This run uses the ASAP7 PDK with modified .lib files. The gates' delay, capacitance and power values were changed, so the results differ from those of the original ASAP7. The other PDK files (.lef, .gds, wire RC) are unchanged.

**src/rtl/pe_mx.sv**
```systemverilog
// FP8 (E4M3/E5M2) systolic multiply-accumulate PE with drain handshake.
// Define PE_MX_SAT_EN for a saturating accumulator with a sticky ovf flag.
module pe_mx #(
    parameter int ACC_W     = 24,
    parameter int FRAC_BITS = 8
) (
    input  logic             clk,
    input  logic             rst,
    input  logic             clear,
    input  logic             fmt,
    input  logic             in_valid,
    input  logic [7:0]       a_in,
    input  logic [7:0]       b_in,
    output logic [7:0]       a_out,
    output logic [7:0]       b_out,
    output logic             valid_out,
    input  logic             drain,
    output logic [ACC_W-1:0] c_out,
    output logic             c_valid,
    output logic             nan_seen,
    output logic             ovf
);
    localparam logic [ACC_W-1:0] MAG_MAX = {1'b0, {(ACC_W-1){1'b1}}};

    function automatic logic [3:0] sig_of(input logic [7:0] x, input logic f);
        if (f) return {|x[6:2], x[1:0], 1'b0};
        return {|x[6:3], x[2:0]};
    endfunction

    function automatic logic [4:0] exp_of(input logic [7:0] x, input logic f);
        logic [4:0] e;
        e = f ? x[6:2] : {1'b0, x[6:3]};
        return (e == 5'd0) ? 5'd1 : e;
    endfunction

    function automatic logic is_special(input logic [7:0] x, input logic f);
        return f ? (&x[6:2]) : (&x[6:0]);
    endfunction

    // Any shift that reaches the sign bit clamps, so a 64-bit window is enough.
    function automatic logic [ACC_W-1:0] align(input logic [7:0] p, input logic signed [9:0] s);
        logic [63:0] wide;
        int sh;
        sh = int'(s);
        if (sh < 0) return (-sh >= 8) ? '0 : ACC_W'(p >> -sh);
        if (sh >= ACC_W - 1) return (p == 8'd0) ? '0 : MAG_MAX;
        wide = 64'(p) << sh;
        return (wide > 64'(MAG_MAX)) ? MAG_MAX : wide[ACC_W-1:0];
    endfunction

`ifdef PE_MX_SAT_EN
    function automatic logic clamps(input logic [7:0] p, input logic signed [9:0] s);
        int sh;
        sh = int'(s);
        if (sh < 0 || p == 8'd0) return 1'b0;
        if (sh >= ACC_W - 1) return 1'b1;
        return (64'(p) << sh) > 64'(MAG_MAX);
    endfunction

    function automatic logic [ACC_W:0] sat_add(input logic signed [ACC_W-1:0] a,
                                               input logic [ACC_W-1:0] m, input logic neg);
        logic signed [ACC_W:0] sum;
        logic signed [ACC_W:0] lim;
        lim = $signed({1'b0, MAG_MAX});
        sum = neg ? ($signed({a[ACC_W-1], a}) - $signed({1'b0, m}))
                  : ($signed({a[ACC_W-1], a}) + $signed({1'b0, m}));
        if (sum > lim) return {1'b1, MAG_MAX};
        if (sum < -lim) return {1'b1, ACC_W'(-lim)};
        return {1'b0, sum[ACC_W-1:0]};
    endfunction
`endif

    logic [4:0]              ea, eb;
    int                      bias;
    logic                    spec_c;
    logic [7:0]              prod_c;
    logic signed [9:0]       shift_c;
    logic                    vld_p1, sign_p1, spec_p1;
    logic [7:0]              prod_p1;
    logic signed [9:0]       shift_p1;
    logic [ACC_W-1:0]        mag_p2;
    logic signed [ACC_W-1:0] acc, acc_next;

    always_comb begin
        bias    = fmt ? 15 : 7;
        ea      = exp_of(a_in, fmt);
        eb      = exp_of(b_in, fmt);
        spec_c  = is_special(a_in, fmt) | is_special(b_in, fmt);
        prod_c  = spec_c ? 8'd0 : sig_of(a_in, fmt) * sig_of(b_in, fmt);
        shift_c = 10'(int'(ea) + int'(eb) - 2 * bias - 6 + FRAC_BITS);
    end

    // Stage 1: decode/multiply register plus east/south forwarding
    always_ff @(posedge clk) begin
        if (!rst) begin
            a_out     <= '0;
            b_out     <= '0;
            valid_out <= 1'b0;
            vld_p1    <= 1'b0;
            sign_p1   <= 1'b0;
            spec_p1   <= 1'b0;
            prod_p1   <= '0;
            shift_p1  <= '0;
        end else begin
            a_out     <= a_in;
            b_out     <= b_in;
            valid_out <= in_valid;
            vld_p1    <= in_valid;
            sign_p1   <= in_valid & (a_in[7] ^ b_in[7]);
            spec_p1   <= in_valid & spec_c;
            prod_p1   <= in_valid ? prod_c : 8'd0;
            shift_p1  <= in_valid ? shift_c : 10'sd0;
        end
    end

    // Stage 2: align and accumulate
`ifdef PE_MX_SAT_EN
    logic sat_evt, ovf_evt;
    always_comb begin
        mag_p2              = vld_p1 ? align(prod_p1, shift_p1) : '0;
        {sat_evt, acc_next} = sat_add(acc, mag_p2, sign_p1);
        ovf_evt             = vld_p1 & (sat_evt | clamps(prod_p1, shift_p1));
    end

    always_ff @(posedge clk) begin
        if (!rst) ovf <= 1'b0;
        else      ovf <= clear ? 1'b0 : (ovf | ovf_evt);
    end
`else
    always_comb begin
        mag_p2   = vld_p1 ? align(prod_p1, shift_p1) : '0;
        acc_next = sign_p1 ? (acc - $signed(mag_p2)) : (acc + $signed(mag_p2));
    end

    assign ovf = 1'b0;
`endif

    // Drain snapshots the pre-clear sum so clear+drain turns a tile over seamlessly.
    always_ff @(posedge clk) begin
        if (!rst) begin
            acc      <= '0;
            nan_seen <= 1'b0;
            c_out    <= '0;
            c_valid  <= 1'b0;
        end else begin
            acc      <= clear ? '0 : acc_next;
            nan_seen <= clear ? 1'b0 : (nan_seen | (vld_p1 & spec_p1));
            c_valid  <= drain;
            if (drain) c_out <= acc_next;
        end
    end
endmodule

```
**config.mk**
```make
export PLATFORM = asap7
export DESIGN_NAME = pe_mx
export DESIGN_NICKNAME = d
export VERILOG_FILES = /design/src/rtl/pe_mx.sv
export SDC_FILE = /design/constraint.sdc
export NUM_CORES = 1
export LEC_CHECK = 0
export BC_NLDM_LIB_FILES = /design/modified/asap7sc7p5t_AO_RVT_FF_nldm_211120.lib /design/modified/asap7sc7p5t_INVBUF_RVT_FF_nldm_220122.lib /design/modified/asap7sc7p5t_OA_RVT_FF_nldm_211120.lib /design/modified/asap7sc7p5t_SIMPLE_RVT_FF_nldm_211120.lib /design/modified/asap7sc7p5t_SEQ_RVT_FF_nldm_220123.lib
export BUFFER_PORTS_ARGS = -buffer_cell BUFx4_ASAP7_75t_R
export CAP_MARGIN = 5
export CORE_AREA = 1 1 17 17.2
export CORNER = BC
export DETAILED_ROUTE_END_ITERATION = 8
export DIE_AREA = 0 0 18 18.2
export GPL_TIMING_DRIVEN = 0
export PLACE_DENSITY = 0.87
export SLEW_MARGIN = 15
export SYNTH_ARGS = -nofsm -noshare
export SYNTH_HDL_FRONTEND = slang
export SYNTH_SLANG_ARGS = --single-unit
```
**constraint.sdc**
```tcl
# times in ps, capacitances in fF
create_clock -name clk -period 603 [get_ports clk]
set_input_delay 60.3 -clock clk [delete_from_list [all_inputs] [get_ports clk]]
set_output_delay 60.3 -clock clk [all_outputs]
set_load 10 [all_outputs]
```
**asap7_excerpts/config.mk**
```make
# Excerpt of asap7/config.mk
# The design's config.mk overrides what is set with ?=.
export DONT_USE_CELLS          = *x1p*_ASAP7* *xp*_ASAP7*
export DONT_USE_CELLS          += SDF* ICG*
export IO_PLACER_H             ?= M4
export IO_PLACER_V             ?= M5
export MIN_ROUTING_LAYER       ?= M2
export MIN_CLK_ROUTING_LAYER   ?= M4
export MAX_ROUTING_LAYER       ?= M7
```
**asap7_excerpts/tech.lef**
```lef
# Excerpt of asap7/lef/asap7_tech_1x_201209.lef
LAYER M1
  TYPE ROUTING ;
  DIRECTION VERTICAL ;
  PITCH 0.036 ;
  WIDTH 0.018 ;
END M1
LAYER M2
  TYPE ROUTING ;
  DIRECTION HORIZONTAL ;
  WIDTH 0.018 ;
  PITCH 0.045 0.036 ;
END M2
LAYER M3
  TYPE ROUTING ;
  DIRECTION VERTICAL ;
  PITCH 0.036 ;
  WIDTH 0.018 ;
END M3
LAYER M4
  TYPE ROUTING ;
  DIRECTION HORIZONTAL ;
  PITCH 0.048 ;
  WIDTH 0.024 ;
END M4
LAYER M5
  TYPE ROUTING ;
  DIRECTION VERTICAL ;
  PITCH 0.048 ;
  WIDTH 0.024 ;
END M5
LAYER M6
  TYPE ROUTING ;
  DIRECTION HORIZONTAL ;
  PITCH 0.064 ;
  WIDTH 0.032 ;
END M6
LAYER M7
  TYPE ROUTING ;
  DIRECTION VERTICAL ;
  PITCH 0.064 ;
  WIDTH 0.032 ;
  TYPE ROUTING ;
  DIRECTION VERTICAL ;
END M7
# Excerpt of asap7/lef/asap7sc7p5t_28_R_1x_220121a.lef
SITE asap7sc7p5t
  CLASS CORE ;
  SIZE 0.054 BY 0.270 ;
END asap7sc7p5t
```
**asap7_excerpts/setRC.tcl**
```tcl
# Excerpt of asap7/setRC.tcl
# kohm/um and fF/um, for estimates until the routed wires are extracted.
set_layer_rc -layer M2 -resistance 4.62311E-02 -capacitance 1.84542E-01
set_layer_rc -layer M3 -resistance 3.63251E-02 -capacitance 1.53955E-01
set_layer_rc -layer M4 -resistance 2.03083E-02 -capacitance 1.89434E-01
set_layer_rc -layer M5 -resistance 1.93005E-02 -capacitance 1.71593E-01
set_layer_rc -layer M6 -resistance 1.18619E-02 -capacitance 1.76146E-01
set_layer_rc -layer M7 -resistance 1.25311E-02 -capacitance 1.47030E-01
set_wire_rc -signal -resistance 3.23151E-02 -capacitance 1.73323E-01
set_wire_rc -clock -resistance 5.13971E-02 -capacitance 1.44549E-01
```
**asap7_excerpts/modified/cells.lib**
```liberty
/* modified .lib (not the original values) */
/* Excerpt of the modified library that the flow read. Cells: for some kinds of gate, the type with
   the most instances after synthesis of run 1. It also covers part of the worst setup path after
   layout of run 1. Some of that path's arcs have their delay table, with only the index points near
   the path's slews and loads. Where several tables fit an arc's edges, the slowest sets its delay;
   tables that set no delay on this path are left out. Further tables are examples, with their first
   few index points only. Units and nominal conditions, the same in each file, are given once.
   Everything else is left out. */
/* /design/modified/asap7sc7p5t_AO_RVT_FF_nldm_211120.lib (modified) */
library (asap7sc7p5t_AO_RVT_FF_nldm_211120) {
  delay_model : table_lookup;
  capacitive_load_unit (1,ff);
  leakage_power_unit : "1pW";
  time_unit : "1ps";
  voltage_unit : "1V";
  input_threshold_pct_fall : 50;
  input_threshold_pct_rise : 50;
  nom_voltage : 0.77;
  output_threshold_pct_fall : 50;
  output_threshold_pct_rise : 50;
  slew_lower_threshold_pct_fall : 10;
  slew_lower_threshold_pct_rise : 10;
  slew_upper_threshold_pct_fall : 90;
  slew_upper_threshold_pct_rise : 90;
  lu_table_template (delay_template_7x7_x1) {
    variable_1 : input_net_transition;
    variable_2 : total_output_net_capacitance;
  }
  cell (AO211x2_ASAP7_75t_R) {
    area : 0.23328;
    pin (Y) {
      direction : output;
      function : "(A1 * A2) + (B) + (C)";
      timing () {
        related_pin : "C";
        timing_sense : positive_unate;
        timing_type : combinational;
        when : "(A1 * !A2 * !B)";
        cell_fall (delay_template_7x7_x1) {
          index_1 ("5, 10, 20");
          index_2 ("1.44, 2.88");
          values ( \
            "15.4033, 17.7961", \
            "16.7333, 19.1283", \
            "19.3271, 21.7068" \
          );
        }
      }
    }
    pin (A1) {
      direction : input;
      capacitance : 1.11892;
    }
    pin (A2) {
      direction : input;
      capacitance : 1.06029;
    }
    pin (B) {
      direction : input;
      capacitance : 1.01224;
    }
    pin (C) {
      direction : input;
      capacitance : 1.05735;
    }
  }
  cell (AO21x1_ASAP7_75t_R) {
    area : 0.08748;
    leakage_power () {
      value : 48.3889;
    }
    pin (Y) {
      direction : output;
      function : "(A1 * A2) + (B)";
    }
    pin (A1) {
      direction : input;
      capacitance : 0.694409;
    }
    pin (A2) {
      direction : input;
      capacitance : 0.710274;
    }
    pin (B) {
      direction : input;
      capacitance : 0.710599;
    }
  }
}
/* /design/modified/asap7sc7p5t_INVBUF_RVT_FF_nldm_220122.lib (modified) */
library (asap7sc7p5t_INVBUF_RVT_FF_nldm_211120) {
  lu_table_template (delay_template_7x7_x1) {
    variable_1 : input_net_transition;
    variable_2 : total_output_net_capacitance;
  }
  cell (BUFx2_ASAP7_75t_R) {
    area : 0.0729;
    leakage_power () {
      value : 58.2757;
    }
    pin (Y) {
      direction : output;
      function : "A";
    }
    pin (A) {
      direction : input;
      capacitance : 0.755925;
    }
  }
  cell (BUFx6f_ASAP7_75t_R) {
    area : 0.1458;
    pin (Y) {
      direction : output;
      function : "A";
      timing () {
        related_pin : "A";
        timing_sense : positive_unate;
        timing_type : combinational;
        cell_rise (delay_template_7x7_x1) {
          index_1 ("5, 10, 20");
          index_2 ("2.88, 5.76");
          values ( \
            "9.50266, 10.9466", \
            "10.8419, 12.2785", \
            "12.9968, 14.4501" \
          );
        }
      }
    }
    pin (A) {
      direction : input;
      capacitance : 1.74644;
    }
  }
  cell (INVx1_ASAP7_75t_R) {
    area : 0.04374;
    leakage_power () {
      value : 12.3942;
    }
    pin (Y) {
      direction : output;
      function : "!A";
    }
    pin (A) {
      direction : input;
      capacitance : 0.683716;
    }
  }
  cell (INVx2_ASAP7_75t_R) {
    area : 0.05832;
    pin (Y) {
      direction : output;
      function : "!A";
      timing () {
        related_pin : "A";
        timing_sense : negative_unate;
        timing_type : combinational;
        cell_fall (delay_template_7x7_x1) {
          index_1 ("10, 20");
          index_2 ("1.44, 2.88, 5.76");
          values ( \
            "4.91823, 6.77623, 9.81781", \
            "6.1845, 8.66417, 12.4529" \
          );
        }
      }
    }
    pin (A) {
      direction : input;
      capacitance : 1.32045;
    }
  }
}
/* /design/modified/asap7sc7p5t_OA_RVT_FF_nldm_211120.lib (modified) */
library (asap7sc7p5t_OA_RVT_FF_nldm_211120) {
  lu_table_template (delay_template_7x7_x1) {
    variable_1 : input_net_transition;
    variable_2 : total_output_net_capacitance;
  }
  cell (OA21x2_ASAP7_75t_R) {
    area : 0.10206;
    leakage_power () {
      value : 61.5644;
    }
    pin (Y) {
      direction : output;
      function : "(A1 * B) + (A2 * B)";
    }
    pin (A1) {
      direction : input;
      capacitance : 0.847149;
    }
    pin (A2) {
      direction : input;
      capacitance : 0.888431;
    }
    pin (B) {
      direction : input;
      capacitance : 0.87176;
    }
  }
  cell (OA31x2_ASAP7_75t_R) {
    area : 0.2187;
    pin (Y) {
      direction : output;
      function : "(A1 * B1) + (A2 * B1) + (A3 * B1)";
      timing () {
        related_pin : "A3";
        timing_sense : positive_unate;
        timing_type : combinational;
        cell_rise (delay_template_7x7_x1) {
          index_1 ("10, 20");
          index_2 ("2.88, 5.76");
          values ( \
            "23.0134, 27.6959", \
            "25.9018, 30.5739" \
          );
        }
      }
    }
    pin (A1) {
      direction : input;
      capacitance : 1.3383;
    }
    pin (A2) {
      direction : input;
      capacitance : 1.3442;
    }
    pin (A3) {
      direction : input;
      capacitance : 1.58741;
    }
    pin (B1) {
      direction : input;
      capacitance : 0.761945;
    }
  }
}
/* /design/modified/asap7sc7p5t_SIMPLE_RVT_FF_nldm_211120.lib (modified) */
library (asap7sc7p5t_SIMPLE_RVT_FF_nldm_250407) {
  lu_table_template (delay_template_7x7) {
    variable_1 : input_net_transition;
    variable_2 : total_output_net_capacitance;
  }
  power_lut_template (power_template_7x7) {
    variable_1 : input_transition_time;
    variable_2 : total_output_net_capacitance;
  }
  cell (AND2x2_ASAP7_75t_R) {
    area : 0.08748;
    cell_leakage_power : 66.7143;
    leakage_power () {
      value : 66.7143;
    }
    pin (Y) {
      direction : output;
      function : "(A * B)";
      internal_power () {
        related_pin : "B";
        rise_power (power_template_7x7) {
          index_1 ("5, 10");
          index_2 ("1.44, 2.88, 5.76");
          values ( \
            "0.664095, 0.686272, 0.707617", \
            "0.654053, 0.673438, 0.696943" \
          );
        }
      }
    }
    pin (A) {
      direction : input;
      capacitance : 0.599459;
    }
    pin (B) {
      direction : input;
      capacitance : 0.611632;
    }
  }
  cell (AND5x2_ASAP7_75t_R) {
    area : 0.2916;
    pin (Y) {
      direction : output;
      function : "(A * B * C * D * E)";
      timing () {
        related_pin : "A";
        timing_sense : positive_unate;
        timing_type : combinational;
        cell_fall (delay_template_7x7) {
          index_1 ("10, 20, 40");
          index_2 ("5.76, 11.52");
          values ( \
            "26.7883, 35.262", \
            "30.7707, 39.2766", \
            "36.9487, 45.5538" \
          );
        }
      }
    }
    pin (A) {
      direction : input;
      capacitance : 1.15183;
    }
    pin (B) {
      direction : input;
      capacitance : 1.10092;
    }
    pin (C) {
      direction : input;
      capacitance : 1.13461;
    }
    pin (D) {
      direction : input;
      capacitance : 1.09932;
    }
    pin (E) {
      direction : input;
      capacitance : 1.08689;
    }
  }
  cell (MAJx2_ASAP7_75t_R) {
    area : 0.13122;
    cell_leakage_power : 58.2485;
    leakage_power () {
      value : 58.2485;
    }
    pin (Y) {
      direction : output;
      function : "(A * B) + (A * C) + (B * C)";
      timing () {
        related_pin : "B";
        timing_sense : positive_unate;
        timing_type : combinational;
        when : "(A * !C)";
        cell_fall (delay_template_7x7) {
          index_1 ("10, 20, 40");
          index_2 ("1.44, 2.88");
          values ( \
            "28.5675, 31.8617", \
            "32.368, 35.6547", \
            "39.2508, 42.6544" \
          );
        }
      }
    }
    pin (A) {
      direction : input;
      capacitance : 0.693093;
    }
    pin (B) {
      direction : input;
      capacitance : 1.31323;
    }
    pin (C) {
      direction : input;
      capacitance : 1.13091;
    }
  }
  cell (NAND2x1_ASAP7_75t_R) {
    area : 0.08748;
    cell_leakage_power : 50.3857;
    leakage_power () {
      value : 50.3857;
    }
    pin (Y) {
      direction : output;
      function : "(!A) + (!B)";
      timing () {
        related_pin : "A";
        timing_sense : negative_unate;
        timing_type : combinational;
        cell_rise (delay_template_7x7) {
          index_1 ("5, 10, 20");
          index_2 ("0.72, 1.44");
          values ( \
            "8.84063, 11.1232", \
            "10.7091, 13.0053", \
            "14.0155, 16.7476" \
          );
        }
      }
    }
    pin (A) {
      direction : input;
      capacitance : 1.30557;
    }
    pin (B) {
      direction : input;
      capacitance : 1.30747;
    }
  }
  cell (NOR2x1_ASAP7_75t_R) {
    area : 0.08748;
    cell_leakage_power : 36.2396;
    leakage_power () {
      value : 36.2396;
    }
    pin (Y) {
      direction : output;
      function : "(!A * !B)";
      timing () {
        related_pin : "A";
        timing_sense : negative_unate;
        timing_type : combinational;
        cell_rise (delay_template_7x7) {
          index_1 ("5, 10, 20");
          index_2 ("0.72, 1.44, 2.88");
          values ( \
            "5.35426, 6.84497, 9.76061", \
            "6.316, 7.85429, 10.7845", \
            "7.55503, 9.38909, 12.645" \
          );
        }
      }
    }
    pin (A) {
      direction : input;
      capacitance : 1.34001;
    }
    pin (B) {
      direction : input;
      capacitance : 1.35815;
    }
  }
  cell (OR3x1_ASAP7_75t_R) {
    area : 0.08748;
    cell_leakage_power : 36.4034;
    leakage_power () {
      value : 36.4034;
    }
    pin (Y) {
      direction : output;
      function : "(A) + (B) + (C)";
      timing () {
        related_pin : "A";
        timing_sense : positive_unate;
        timing_type : combinational;
        cell_fall (delay_template_7x7) {
          index_1 ("5, 10, 20");
          index_2 ("1.44, 2.88");
          values ( \
            "28.7889, 34.7432", \
            "30.4996, 36.463", \
            "34.4844, 40.4481" \
          );
        }
      }
    }
    pin (A) {
      direction : input;
      capacitance : 0.777897;
    }
    pin (B) {
      direction : input;
      capacitance : 0.729693;
    }
    pin (C) {
      direction : input;
      capacitance : 0.769059;
    }
  }
  cell (TIELOx1_ASAP7_75t_R) {
    area : 0.04374;
    cell_leakage_power : 0.56683;
    leakage_power () {
      value : 0.56683;
    }
    pin (L) {
      direction : output;
      function : "0";
    }
  }
  cell (XNOR2x2_ASAP7_75t_R) {
    area : 0.16038;
    cell_leakage_power : 114.23;
    leakage_power () {
      value : 114.23;
    }
    pin (Y) {
      direction : output;
      function : "(A * B) + (!A * !B)";
      timing () {
        related_pin : "A";
        timing_sense : non_unate;
        timing_type : combinational;
        cell_rise (delay_template_7x7) {
          index_1 ("5, 10");
          index_2 ("1.44, 2.88");
          values ( \
            "30.4809, 33.814", \
            "32.1793, 35.5203" \
          );
        }
      }
      internal_power () {
        related_pin : "B";
        rise_power (power_template_7x7) {
          index_1 ("5, 10");
          index_2 ("1.44, 2.88");
          values ( \
            "2.37033, 2.40774", \
            "2.34769, 2.38286" \
          );
        }
      }
    }
    pin (A) {
      direction : input;
      capacitance : 1.04977;
    }
    pin (B) {
      direction : input;
      capacitance : 0.98391;
    }
  }
}
/* /design/modified/asap7sc7p5t_SEQ_RVT_FF_nldm_220123.lib (modified) */
library (asap7sc7p5t_SEQ_RVT_FF_nldm_220123) {
  lu_table_template (delay_template_7x7) {
    variable_1 : input_net_transition;
    variable_2 : total_output_net_capacitance;
  }
  power_lut_template (passive_power_template_7x1) {
    variable_1 : input_transition_time;
  }
  cell (DFFHQNx1_ASAP7_75t_R) {
    area : 0.2916;
    leakage_power () {
      value : 85.8979;
    }
    pin (QN) {
      direction : output;
      function : "IQN";
      timing () {
        related_pin : "CLK";
        timing_sense : non_unate;
        timing_type : rising_edge;
        cell_rise (delay_template_7x7) {
          index_1 ("20, 40, 80");
          index_2 ("2.88, 5.76");
          values ( \
            "59.2718, 70.8518", \
            "63.9835, 75.5621", \
            "70.111, 81.6914" \
          );
        }
      }
    }
    pin (CLK) {
      direction : input;
      capacitance : 0.683833;
      internal_power () {
        when : "(!D * !QN)";
        fall_power (passive_power_template_7x1) {
          index_1 ("5, 10, 20");
          values ( \
            "0.722639, 0.716806, 0.711614" \
          );
        }
      }
    }
    pin (D) {
      direction : input;
      capacitance : 0.813968;
    }
    ff (IQN,IQNN) {
      clocked_on : "CLK";
      next_state : "!D";
    }
  }
}
```
(results with the modified .lib)
---- After elaboration in Yosys (flattened, before gate mapping) ----
Cells that the tools add are included.
word-level totals
  logic and storage cells ................. 71
  output and inout port bits .............. 44
  register bits after elaboration ......... 86
cells by class
  multiply operators ...................... 1
  reduce and logical (&&, ||, !) cells .... 14
  shifts and indexed selects .............. 2
  $add $sub $neg .......................... 7
  order comparisons ....................... 4
  mux-type cells .......................... 24
  bitwise logic cells ..................... 8
operators with widths
  kind                  number
  $mux 24               8
  $gt 64x23->1 const B  1
  $shl 8x32->64         1
  $ge 32x5->1 const B   1
  $neg 9->32            1
  $shr 8x32->24         1
  $add 24x24->24        1
  $sub 24x24->24        1
  $mux 23               1
  $mux 4                5
  $mux 5                4
  $reduce_and 7->1      2
  $logic_not 5->1       2
  $reduce_and 5->1      2
  $reduce_or 5->1       2
  $add 8x5->9 const B   1
  $ge 9x6->1 const B    1
  $lt 9x1->1 const B    1
  $logic_not 8->1       1
  $mul 4x4->8           1
  $reduce_or 4->1       2
  $sub 7x4->8 const B   1
  $sub 6x5->7           1
  $add 5x5->6           1
  8 further kinds       17

---- Logic depth before layout (Yosys ltp) ----
Gate-level depths: netlist of run 1.
  depth in word-level cells ............... 10
  depth in mapped cells ................... 24
  depth with buffers taken out ............ 21

---- Least setup slack after synthesis of run 1 ----
OpenSTA, ideal clock, no wires.
  path type ............................... register to register
  from .................................... reg shift_p1[7]
  to ...................................... reg c_out[22]
  data required time ...................... 593.9 ps
  data arrival time ....................... 680.6 ps
  slack ................................... -86.7 ps
  cell stages (with the launch flop) ...... 23
  path buffers ............................ 1
  clock period less this slack ............ 689.7 ps
  cell sequence ........................... DFFHQNx1 > AND3x2 > OA211x2 > OR2x2 > OA31x2 > OR3x1 > OA31x2 > BUFx3 > OA21x2 > AND3x1 > OR2x2 > FAx1 > INVx1 > AND2x2 > OA221x2 > OR5x1 > MAJx2 > AO211x2 > AO211x2 > OR3x1 > AND5x2 > OR4x1 > AND3x2
between the ends
  word-level cells in the longest chain between the ends .. 10
  elaborated cells on any way between the ends .. 20
  classes of those cells .................. add/sub (3); order compare (4); shift (2); mux (11)
ends and longest elaborated chain
  element                                                  line  text
  start, declared                                          80    logic signed [9:0] shift_p1;
  start signal, assigned                                   112   shift_p1 <= in_valid ? shift_c : 10'sd0;
  $neg 9->32                                               45    if (sh < 0) return (-sh >= 8) ? '0 : ACC_W'(p >> -sh);
  $ge 32x5->1 / $shr 8x32->24 (equally long branches)      45
  $mux 24 (2 in a row)                                     45
  $mux 24                                                  46    if (sh >= ACC_W - 1) return (p == 8'd0) ? '0 : MAG_MAX;
  $mux 24                                                  47    wide = 64'(p) << sh;
  $mux 24 *                                                46
  $mux 24 *                                                131   mag_p2 = vld_p1 ? align(prod_p1, shift_p1) : '0;
  $add 24x24->24 / $sub 24x24->24 (equally long branches)  132   acc_next = sign_p1 ? (acc - $signed(mag_p2)) : (acc + $signed(mag_p2));
  $mux 24 *                                                132
  end signal, assigned                                     149   if (drain) c_out <= acc_next;
  end, declared                                            18    output logic [ACC_W-1:0] c_out,
Mark *: on every way between the ends. The rest lies on a longest branch, timed or not. The select of a mux whose other input is x is not followed.
A chain may end at the register's enable or synchronous reset.

---- Final worst setup path of run 1 ----
  from .................................... reg shift_p1[1]
  to ...................................... reg acc[22]
between the ends
  word-level cells in the longest chain between the ends .. 10
  elaborated cells on any way between the ends .. 20
  classes of those cells .................. add/sub (3); order compare (4); shift (2); mux (11)
ends and longest elaborated chain
  element                                                  line  text
  $neg 9->32                                               45
  $ge 32x5->1 / $shr 8x32->24 (equally long branches)      45
  $mux 24 (2 in a row)                                     45
  $mux 24                                                  46
  $mux 24                                                  47
  $mux 24 *                                                46
  $mux 24 *                                                131
  $add 24x24->24 / $sub 24x24->24 (equally long branches)  132
  $mux 24 *                                                132
  end signal, assigned                                     146   acc <= clear ? '0 : acc_next;
  end, declared                                            82    logic signed [ACC_W-1:0] acc, acc_next;
Marked as above.

---- Use of the excerpt's cells after synthesis of run 1 ----
instances and area
  cell                           number  area of all instances (um^2)
  AND2x2                         115     10.060
  INVx1                          100     4.374
  DFFHQNx1                       84      24.494
  NAND2x1                        83      7.261
  OR3x1                          71      6.211
  AO21x1                         64      5.599
  BUFx2                          62      4.520
  OA21x2                         61      6.226
  NOR2x1                         58      5.074
  XNOR2x2                        57      9.142
  OA31x2                         31      6.780
  AO211x2                        13      3.033
  MAJx2                          10      1.312
  AND5x2                         1       0.292
  BUFx6f                         1       0.146
  TIELOx1                        1       0.044
  types not in the excerpt (30)  414     48.872
  all cells                      1226    143.438

---- Cell delays on the worst setup path of the routed design of run 1 ----
With extracted wires. A load is pins plus wire; the timer also models wire resistance, so a delay can differ from the table's value at that load.
launch
  path type ............................... register to register
  launch clock arrival .................... 45.2 ps
arcs
  cell           timing arc  edge in and out  wire delay to the input (ps)  slew at the input (ps)  fanout  load capacitance (fF)  cell delay (ps)
  DFFHQNx1       CLK to QN   rise to rise     0.0                           21.6                    3       3.40                   61.6
  BUFx3          A to Y      rise to rise     0.4                           37.3                    6       6.62                   20.3
  BUFx3          A to Y      rise to rise     0.9                           15.3                    1       1.94                   12.8
  BUFx6f         A to Y      rise to rise     0.2                           6.4                     4       4.59                   10.5
  AND5x1         B to Y      rise to rise     0.7                           7.5                     1       1.51                   35.6
  AO211x2        C to Y      rise to rise     0.2                           20.3                    4       4.30                   23.7
  OR3x1          B to Y      rise to rise     0.6                           17.9                    2       2.40                   25.7
  AO211x2        A1 to Y     rise to rise     0.2                           24.1                    2       3.20                   27.9
  OA31x2         A3 to Y     rise to rise     0.3                           14.4                    4       4.36                   26.4
  BUFx3          A to Y      rise to rise     0.7                           19.6                    1       1.81                   13.7
  OAI21x1        A1 to Y     rise to fall     0.2                           6.3                     2       2.70                   10.3
  OA21x2         A1 to Y     fall to fall     0.4                           22.3                    2       1.99                   22.1
  (+2 left out)  --          --               --                            --                      --      --                     --
  BUFx3          A to Y      rise to rise     0.1                           42.8                    4       4.77                   19.5
  INVx2          A to Y      rise to fall     1.0                           12.6                    2       1.93                   5.9
  AND2x4         A to Y      fall to fall     0.1                           7.2                     1       1.70                   17.2
  OA221x2        B1 to Y     fall to fall     0.2                           7.4                     1       0.71                   22.3
  OR5x1          A to Y      fall to fall     0.0                           8.3                     1       1.63                   41.0
  MAJx2          B to Y      fall to fall     0.2                           23.0                    2       2.19                   35.0
  AO211x2        C to Y      fall to fall     0.3                           15.3                    2       2.39                   19.5
  AO211x2        A2 to Y     fall to fall     0.4                           10.8                    2       2.76                   19.6
  OR3x2          C to Y      fall to fall     0.7                           11.3                    3       3.62                   41.4
  AND5x2         A to Y      fall to fall     0.6                           23.8                    3       4.33                   29.4
  OR3x1          A to Y      fall to fall     1.2                           19.7                    1       1.46                   34.4
  AOI21x1        A1 to Y     fall to rise     0.1                           17.3                    1       1.01                   9.6
end of the path
  data arrival time ....................... 691.5 ps
  data required time ...................... 635.1 ps
  slack ................................... -56.4 ps

(results with the modified .lib)
==> flow_summary.json, run 1 <==
{
  "grt_pass1_vias": 10900,
  "utilization_pct": 66.2,
  "grt_usage_pct": 12.0,
  "vias_per_cell": 8.04,
  "yosysMostFrequentCell": "AND2x2",
  "worstPathRequired_ps": 635,
  "synthTopCellsByArea": "DFFHQNx1 (17%), AND2x2 (7.0%), XNOR2x2 (6.4%)",
  "chipHeight_um": 18.2,
  "via_count": 12200,
  "fp-row-count": 59,
  "cellPowerDensity_mw_per_mm2": 14500,
  "gp_congestion": 0.613,
  "drcViolationCount": 0,
  "dp_hpwl_mm": 2.50,
  "synth_async_sr_flop_share_pct": 0,
  "ys_top_cells_by_count": "AND2x2 (115), INVx1 (100), DFFHQNx1 (84)",
  "fin_crit_sh_pct": 109,
  "drive_above_1_share_pct": 51.1,
  "synthesis.area_um2": 143,
  "crit_fanout": 6,
  "yosysTopAreaCell": "DFFHQNx1",
  "critPathMaxStageDelay_ps": 62,
  "critPathKind": "reg2reg",
  "syn-instance-count": 1226,
  "die_w_um": 18,
  "tightest_slew_ps": 106,
  "routedWlPerCell_um": 2.20,
  "synth.top_cell.area_share_pct": 17.1,
  "diodes": 0,
  "whs_path_depth": 2,
  "worst_slack_ps": -56.4,
  "timing.slew.headroom_pct": 66.7,
  "worst_setup_path_start_kind": "flop",
  "hp-class": "in2reg",
  "dieArea_um2": 328,
  "rsz0062_at_grt": "yes",
  "end_kind": "flop",
  "grt.busiest_layer": "M3",
  "place_ws_ps": -123,
  "clk_pin_slew_ps": 23,
  "ir_drop_mv": 8.29,
  "skew_ps": 5.33,
  "arrival_ps": 691,
  "r2r.worst_path.cells": 25,
  "tritoncts": "built",
  "clock_latency_ps": 48,
  "grt_pass1_wl_mm": 5.21,
  "cts_buffer_depth": 2,
  "ios": 66,
  "slew_violations": 0,
  "cts_sinks": 84,
  "nets": 1428,
  "start_util_pct": 56.5,
  "drt_iter0_drc": 312,
  "hold_viol": 0,
  "ys_seq_elements": 84,
  "firstDrtPassIters": 4,
  "root_buffer": "BUFx4",
  "setup_viol": 30,
  "cap_viol_max_count": 0,
  "fin_crit_ps": 659,
  "violations": "negative setup slack",
  "coreArea_um2": 254,
  "wl_mm": 3.36,
  "n_fill_cell": 1179,
  "placed_area_um2": 154,
  "numPortBuffers": 63,
  "slowest_stage": "DFFHQNx1",
  "ys.flop_type": "DFFHQNx1",
  "grt_use_m4_pct": 2.12,
  "timing.fmax_ghz": 1.52,
  "avgSynthCellArea_um2": 0.117,
  "grt_max_degree": 17,
  "whs_ps": 28.4,
  "grtUsagem3_pct": 28.1,
  "cts_buffers": 9,
  "antenna_left": 0,
  "ys_warn_count": 1,
  "grt_overflow": 0,
  "synth_fp_nets": 1254,
  "ys_seq_area_share_pct": 17.1,
  "final_area_um2": 168,
  "power.leakage_nw": 78.7,
  "cts_max_level": 3,
  "outcome": "finished, violations left",
  "yosysUniqueCellTypes": 46,
  "synthToLayoutAreaGrowth_pct": 17.1,
  "grt_use_m2_pct": 24.6
}
-- worst max-delay path: cells and delay by family, from the launching register on --
kind	cells	cell delay, ps
compound gates	9	181
fa+ha+maj	2	59
simple gates	8	251
buf+inv	6	83
flops	1	62
-- final timing paths --
| kind | from | slack (ps) | to |
|---|---|---|---|
| max | shift_p1[1]$_SDFF_PN0_ | -56 | acc[22]$_SDFF_PP0_ |
| min | a_in[7] | 28 | a_out[7]$_SDFF_PN0_ |
| max reg2reg | shift_p1[1]$_SDFF_PN0_ | -56 | acc[22]$_SDFF_PP0_ |
| min reg2reg | spec_p1$_SDFF_PN0_ | 51 | nan_seen$_SDFF_PP0_ |
-- cells by family after synthesis --
family                   Yosys count  synth area share, %
AND/OR/NAND/NOR                  548                 35.7
adder cells (fa/ha/maj)           16                 1.77
other                              1               0.0305
XOR/XNOR                          73                 8.16
buffers and inverters            173                 6.95
AO/OA/AOI/OAI                    331                 30.3
flip-flops                        84                 17.1
-- power breakdown --
part / total [W] / leakage, nW / switching [W] / internal (W)
clock network: 0.000194 / 0.741 / 0.000112 / 0.0000823
logic: 0.00189 / 70.1 / 0.000778 / 0.00111
registers: 0.000345 / 7.84 / 0.0000543 / 0.000291
-- layout by cell type, fill, tap and decap left out, drive strengths merged, types with 11 or more instances in the layout --
master,instances
OR4,32
OR5,15
XOR2,16
OR3,73
AO221,11
AND3,67
XNOR2,57
NOR2,58
AOI21,20
BUF,245
INV,102
OA21,61
OR2,45
NAND2,83
AO32,13
AO31,13
DFFHQN,84
OA211,53
OAI21,27
AND2,115
AO21,64
AO211,13
OA31,31
AND4,29
AND5,12
-- routing by layer --
metal  vias up  wire [um]  share of wire (%)
M2        6561       1100                 33
M6           0          0                  0
M1        4732          -                  -
M3         851       1850                 55
M7           -          0                  0
M4          95        322                9.6
M5           0         89                2.7
-- registers in the layout (all words and copies together) (netlist names) --
name and flops:
acc 24, c_out 24, a_out 8, b_out 8
prod_p1 8, shift_p1 7, c_valid 1, nan_seen 1
sign_p1 1, spec_p1 1, vld_p1 1
-- per-stage QoR --
| stage | instances | TNS, ps | total power (W) |
|---|---|---|---|
| 2_1_floorplan | 1226 | -1052 | 0.00181 |
| 3_3_place_gp | 1407 | -2427 | 0.00197 |
| 3_5_place_dp | 1407 | -2533 | 0.00199 |
| 4_1_cts | 1495 | -1000 | 0.00231 |
| 5_1_grt | 1523 | -1368 | 0.00248 |
| 6_report | 1523 | -1042 | 0.00243 |
-- area by class of cell --
cell class	count	area (um2)	area share, %
tap	118	3.44	2.05
sequential	84	24.6	14.6
tie	1	0.0437	0.0260
inverter	100	4.40	2.62
timing repair buffer	164	16.0	9.54
clock inverter	7	1.84	1.09
buffer	72	6.11	3.64
clock buffer	9	0.919	0.547
multi-input combinational	968	111	65.9
-- timing repair --
action | 4_1_cts | 5_1_grt
hold buffers | 0 | 0
setup buffers | 71 | 30
cloned | 1 | 0
gates resized for setup | 55 | 23
pin swaps | 75 | 72
setup endpoints to repair | 37 | 34
Power figures use the tool's default switching activity.
==> run 2: changes to the inputs <==
--- a/config.mk
+++ b/config.mk
@@ -8,12 +8,12 @@
 export BC_NLDM_LIB_FILES = /design/modified/asap7sc7p5t_AO_RVT_FF_nldm_211120.lib /design/modified/asap7sc7p5t_INVBUF_RVT_FF_nldm_220122.lib /design/modified/asap7sc7p5t_OA_RVT_FF_nldm_211120.lib /design/modified/asap7sc7p5t_SIMPLE_RVT_FF_nldm_211120.lib /design/modified/asap7sc7p5t_SEQ_RVT_FF_nldm_220123.lib
 export BUFFER_PORTS_ARGS = -buffer_cell BUFx4_ASAP7_75t_R
 export CAP_MARGIN = 5
-export CORE_AREA = 1 1 17 17.2
+export CORE_AREA = 1 1 17.2 17.4
 export CORNER = BC
 export DETAILED_ROUTE_END_ITERATION = 8
-export DIE_AREA = 0 0 18 18.2
+export DIE_AREA = 0 0 18.2 18.4
 export GPL_TIMING_DRIVEN = 0
-export PLACE_DENSITY = 0.87
+export PLACE_DENSITY = 0.85
 export SLEW_MARGIN = 15
 export SYNTH_ARGS = -nofsm -noshare
 export SYNTH_HDL_FRONTEND = slang
(results with the modified .lib)
==> flow_summary.json, run 2 (synthesis results as in run 1) <==
{
  "crit_fanout": 6,
  "cap_viol_max_count": 0,
  "cts_buffers": 9,
  "coreArea_um2": 262,
  "dieArea_um2": 335,
  "die_w_um": 18.2,
  "drt_iter0_drc": 356,
  "root_buffer": "BUFx4",
  "drcViolationCount": 0,
  "numPortBuffers": 63,
  "final_area_um2": 166,
  "grt_usage_pct": 11.6,
  "slew_violations": 0,
  "grt_overflow": 0,
  "crit_family": "simple AND/OR/NAND/NOR gates",
  "largestRegisters": "acc: 24 flops, c_out: 24 flops",
  "grtUsagem3_pct": 27.0,
  "critPathMaxStageDelay_ps": 61,
  "placed_area_um2": 154,
  "worst_slack_ps": -65.3,
  "rsz0062_at_grt": "yes",
  "fin_crit_sh_pct": 111,
  "cts_hold_buffers": 0,
  "total_power_w": 0.00238,
  "cts_max_level": 3,
  "vias_per_cell": 8.00,
  "whs_path_depth": 2,
  "outcome": "finished, violations left",
  "grt_max_degree": 17,
  "layout_commonest_cell": "AND2x2",
  "skew_ps": 4.41,
  "fin_crit_ps": 668,
  "tightest_slew_ps": 95.0,
  "final_cell_mix": "AND2x2 (108), BUFx3 (100), INVx1 (98)",
  "setup_viol": 30,
  "synthToLayoutAreaGrowth_pct": 15.7,
  "antenna_left": 0,
  "timing.slew.headroom_pct": 70.3,
  "chipHeight_um": 18.4,
  "grt_pass1_wl_mm": 5.18,
  "ir_drop_mv": 9.57,
  "worst_setup_path_start_kind": "flop",
  "tritoncts": "built",
  "grt_use_m2_pct": 24.3,
  "timing.fmax_ghz": 1.50,
  "grt_use_m4_pct": 2.06,
  "dp_hpwl_mm": 2.52,
  "gp_congestion": 0.621,
  "tns_ps": -1290,
  "cp_num_buf_inv": 4,
  "slowest_stage": "DFFHQNx1",
  "fp-row-count": 60,
  "worstPathRequired_ps": 634,
  "cellPowerDensity_mw_per_mm2": 14300,
  "place_ws_ps": -127,
  "drive_above_1_share_pct": 50.3,
  "cts_buffer_depth": 2,
  "r2r.worst_path.cells": 23,
  "violations": "negative setup slack",
  "routedWlPerCell_um": 2.21,
  "clk_pin_slew_ps": 25,
  "diodes": 0,
  "crit_chain": "BUFx5 -> BUFx6f -> AND2x4 -> XNOR2x2 -> OA211x2 -> OR3x1 -> AND3x2 -> AO21x1 -> AND3x4 -> OR2x2 -> FAx1 -> BUFx3 -> INVx2 -> AND2x4 -> OA221x2 -> OR5x1 -> MAJx2 -> AO211x2 -> AO211x2 -> OR3x2 -> AND5x2 -> OR3x1 -> AOI21x1",
  "wl_mm": 3.36,
  "crit_cells": 23,
  "firstDrtPassIters": 4,
  "via_count": 12100,
  "grt.busiest_layer": "M3",
  "power.leakage_nw": 77.0,
  "critPathKind": "reg2reg",
  "arrival_ps": 699,
  "utilization_pct": 63.5,
  "clock_latency_ps": 47,
  "ios": 66,
  "grt_pass1_vias": 10800,
  "end_kind": "flop",
  "start_util_pct": 54.8,
  "cts_sinks": 84,
  "hold_viol": 0,
  "hp-class": "in2reg",
  "nets": 1420
}
[run 2: cell types whose count changed in the layout (fill, tap and decap cells not counted), moves of 2 or more]
cell,before,now
BUFx4f,3,1
BUFx2,49,54
BUFx3,102,100
OR3x2,10,8
OR3x1,63,65
BUFx6f,17,9
[run 2: worst paths after layout]
path                           from                     end  slack, ps
max          shift_p1[0]$_SDFF_PN0_      acc[22]$_SDFF_PP0_        -65
min reg2reg  c_out[21]$_SDFFE_PN0P_  c_out[21]$_SDFFE_PN0P_         54
max reg2reg  shift_p1[0]$_SDFF_PN0_      acc[22]$_SDFF_PP0_        -65
min                         a_in[7]     a_out[7]$_SDFF_PN0_         28
[run 2: metal layers]
| layer | up-vias | routed length [um] |
|---|---|---|
| M3 | 873 | 1850 |
| M4 | 104 | 315 |
| M6 | 0 | 0 |
| M1 | 4716 | - |
| M5 | 0 | 86 |
| M2 | 6449 | 1100 |
| M7 | - | 0 |
[run 2: report_power, final]
| part | internal [W] | switching (W) | total [W] |
|---|---|---|---|
| Clock | 0.0000824 | 0.000112 | 0.000195 |
| Combinational | 0.00107 | 0.000767 | 0.00184 |
| Sequential | 0.000291 | 0.0000547 | 0.000346 |
[run 2: metrics by stage]
step / hold WS, ps / instances
2_1_floorplan: 51.7 / 1226
3_3_place_gp: 52.8 / 1409
3_5_place_dp: 53.4 / 1409
4_1_cts: 26.5 / 1502
5_1_grt: 26.9 / 1517
6_report: 28.3 / 1517
[run 2: worst reg2reg max path, stage delays in order, from the launching register on]
cell and delay [ps]:
DFFHQNx1 61, BUFx5 24, BUFx6f 18, AND2x4 18, XNOR2x2 43, OA211x2 34
OR3x1 33, AND3x2 25, AO21x1 18, AND3x4 26, OR2x2 27, FAx1 23
BUFx3 20, INVx2 7, AND2x4 17, OA221x2 23, OR5x1 43, MAJx2 37
AO211x2 20, AO211x2 20, OR3x2 41, AND5x2 30, OR3x1 36, AOI21x1 9
[run 2: what timing repair did]
item                                    CTS  global route
endpoints found under the setup margin   38            35
setup buffers                            75            16
gates resized for setup                  37            10
pin swaps                                84            45
cloned                                    2             0
[run 2: layout make-up]
type | count | area [um2]
Inverter | 100 | 4.40
Tap cell | 120 | 3.50
Tie cell | 1 | 0.0437
Clock inverter | 7 | 1.84
Sequential cell | 84 | 24.6
Multi-Input combinational cell | 968 | 110
Fill cell | 1264 | 95.6
Clock buffer | 9 | 0.919
Timing Repair Buffer | 156 | 14.7
Buffer | 72 | 5.95
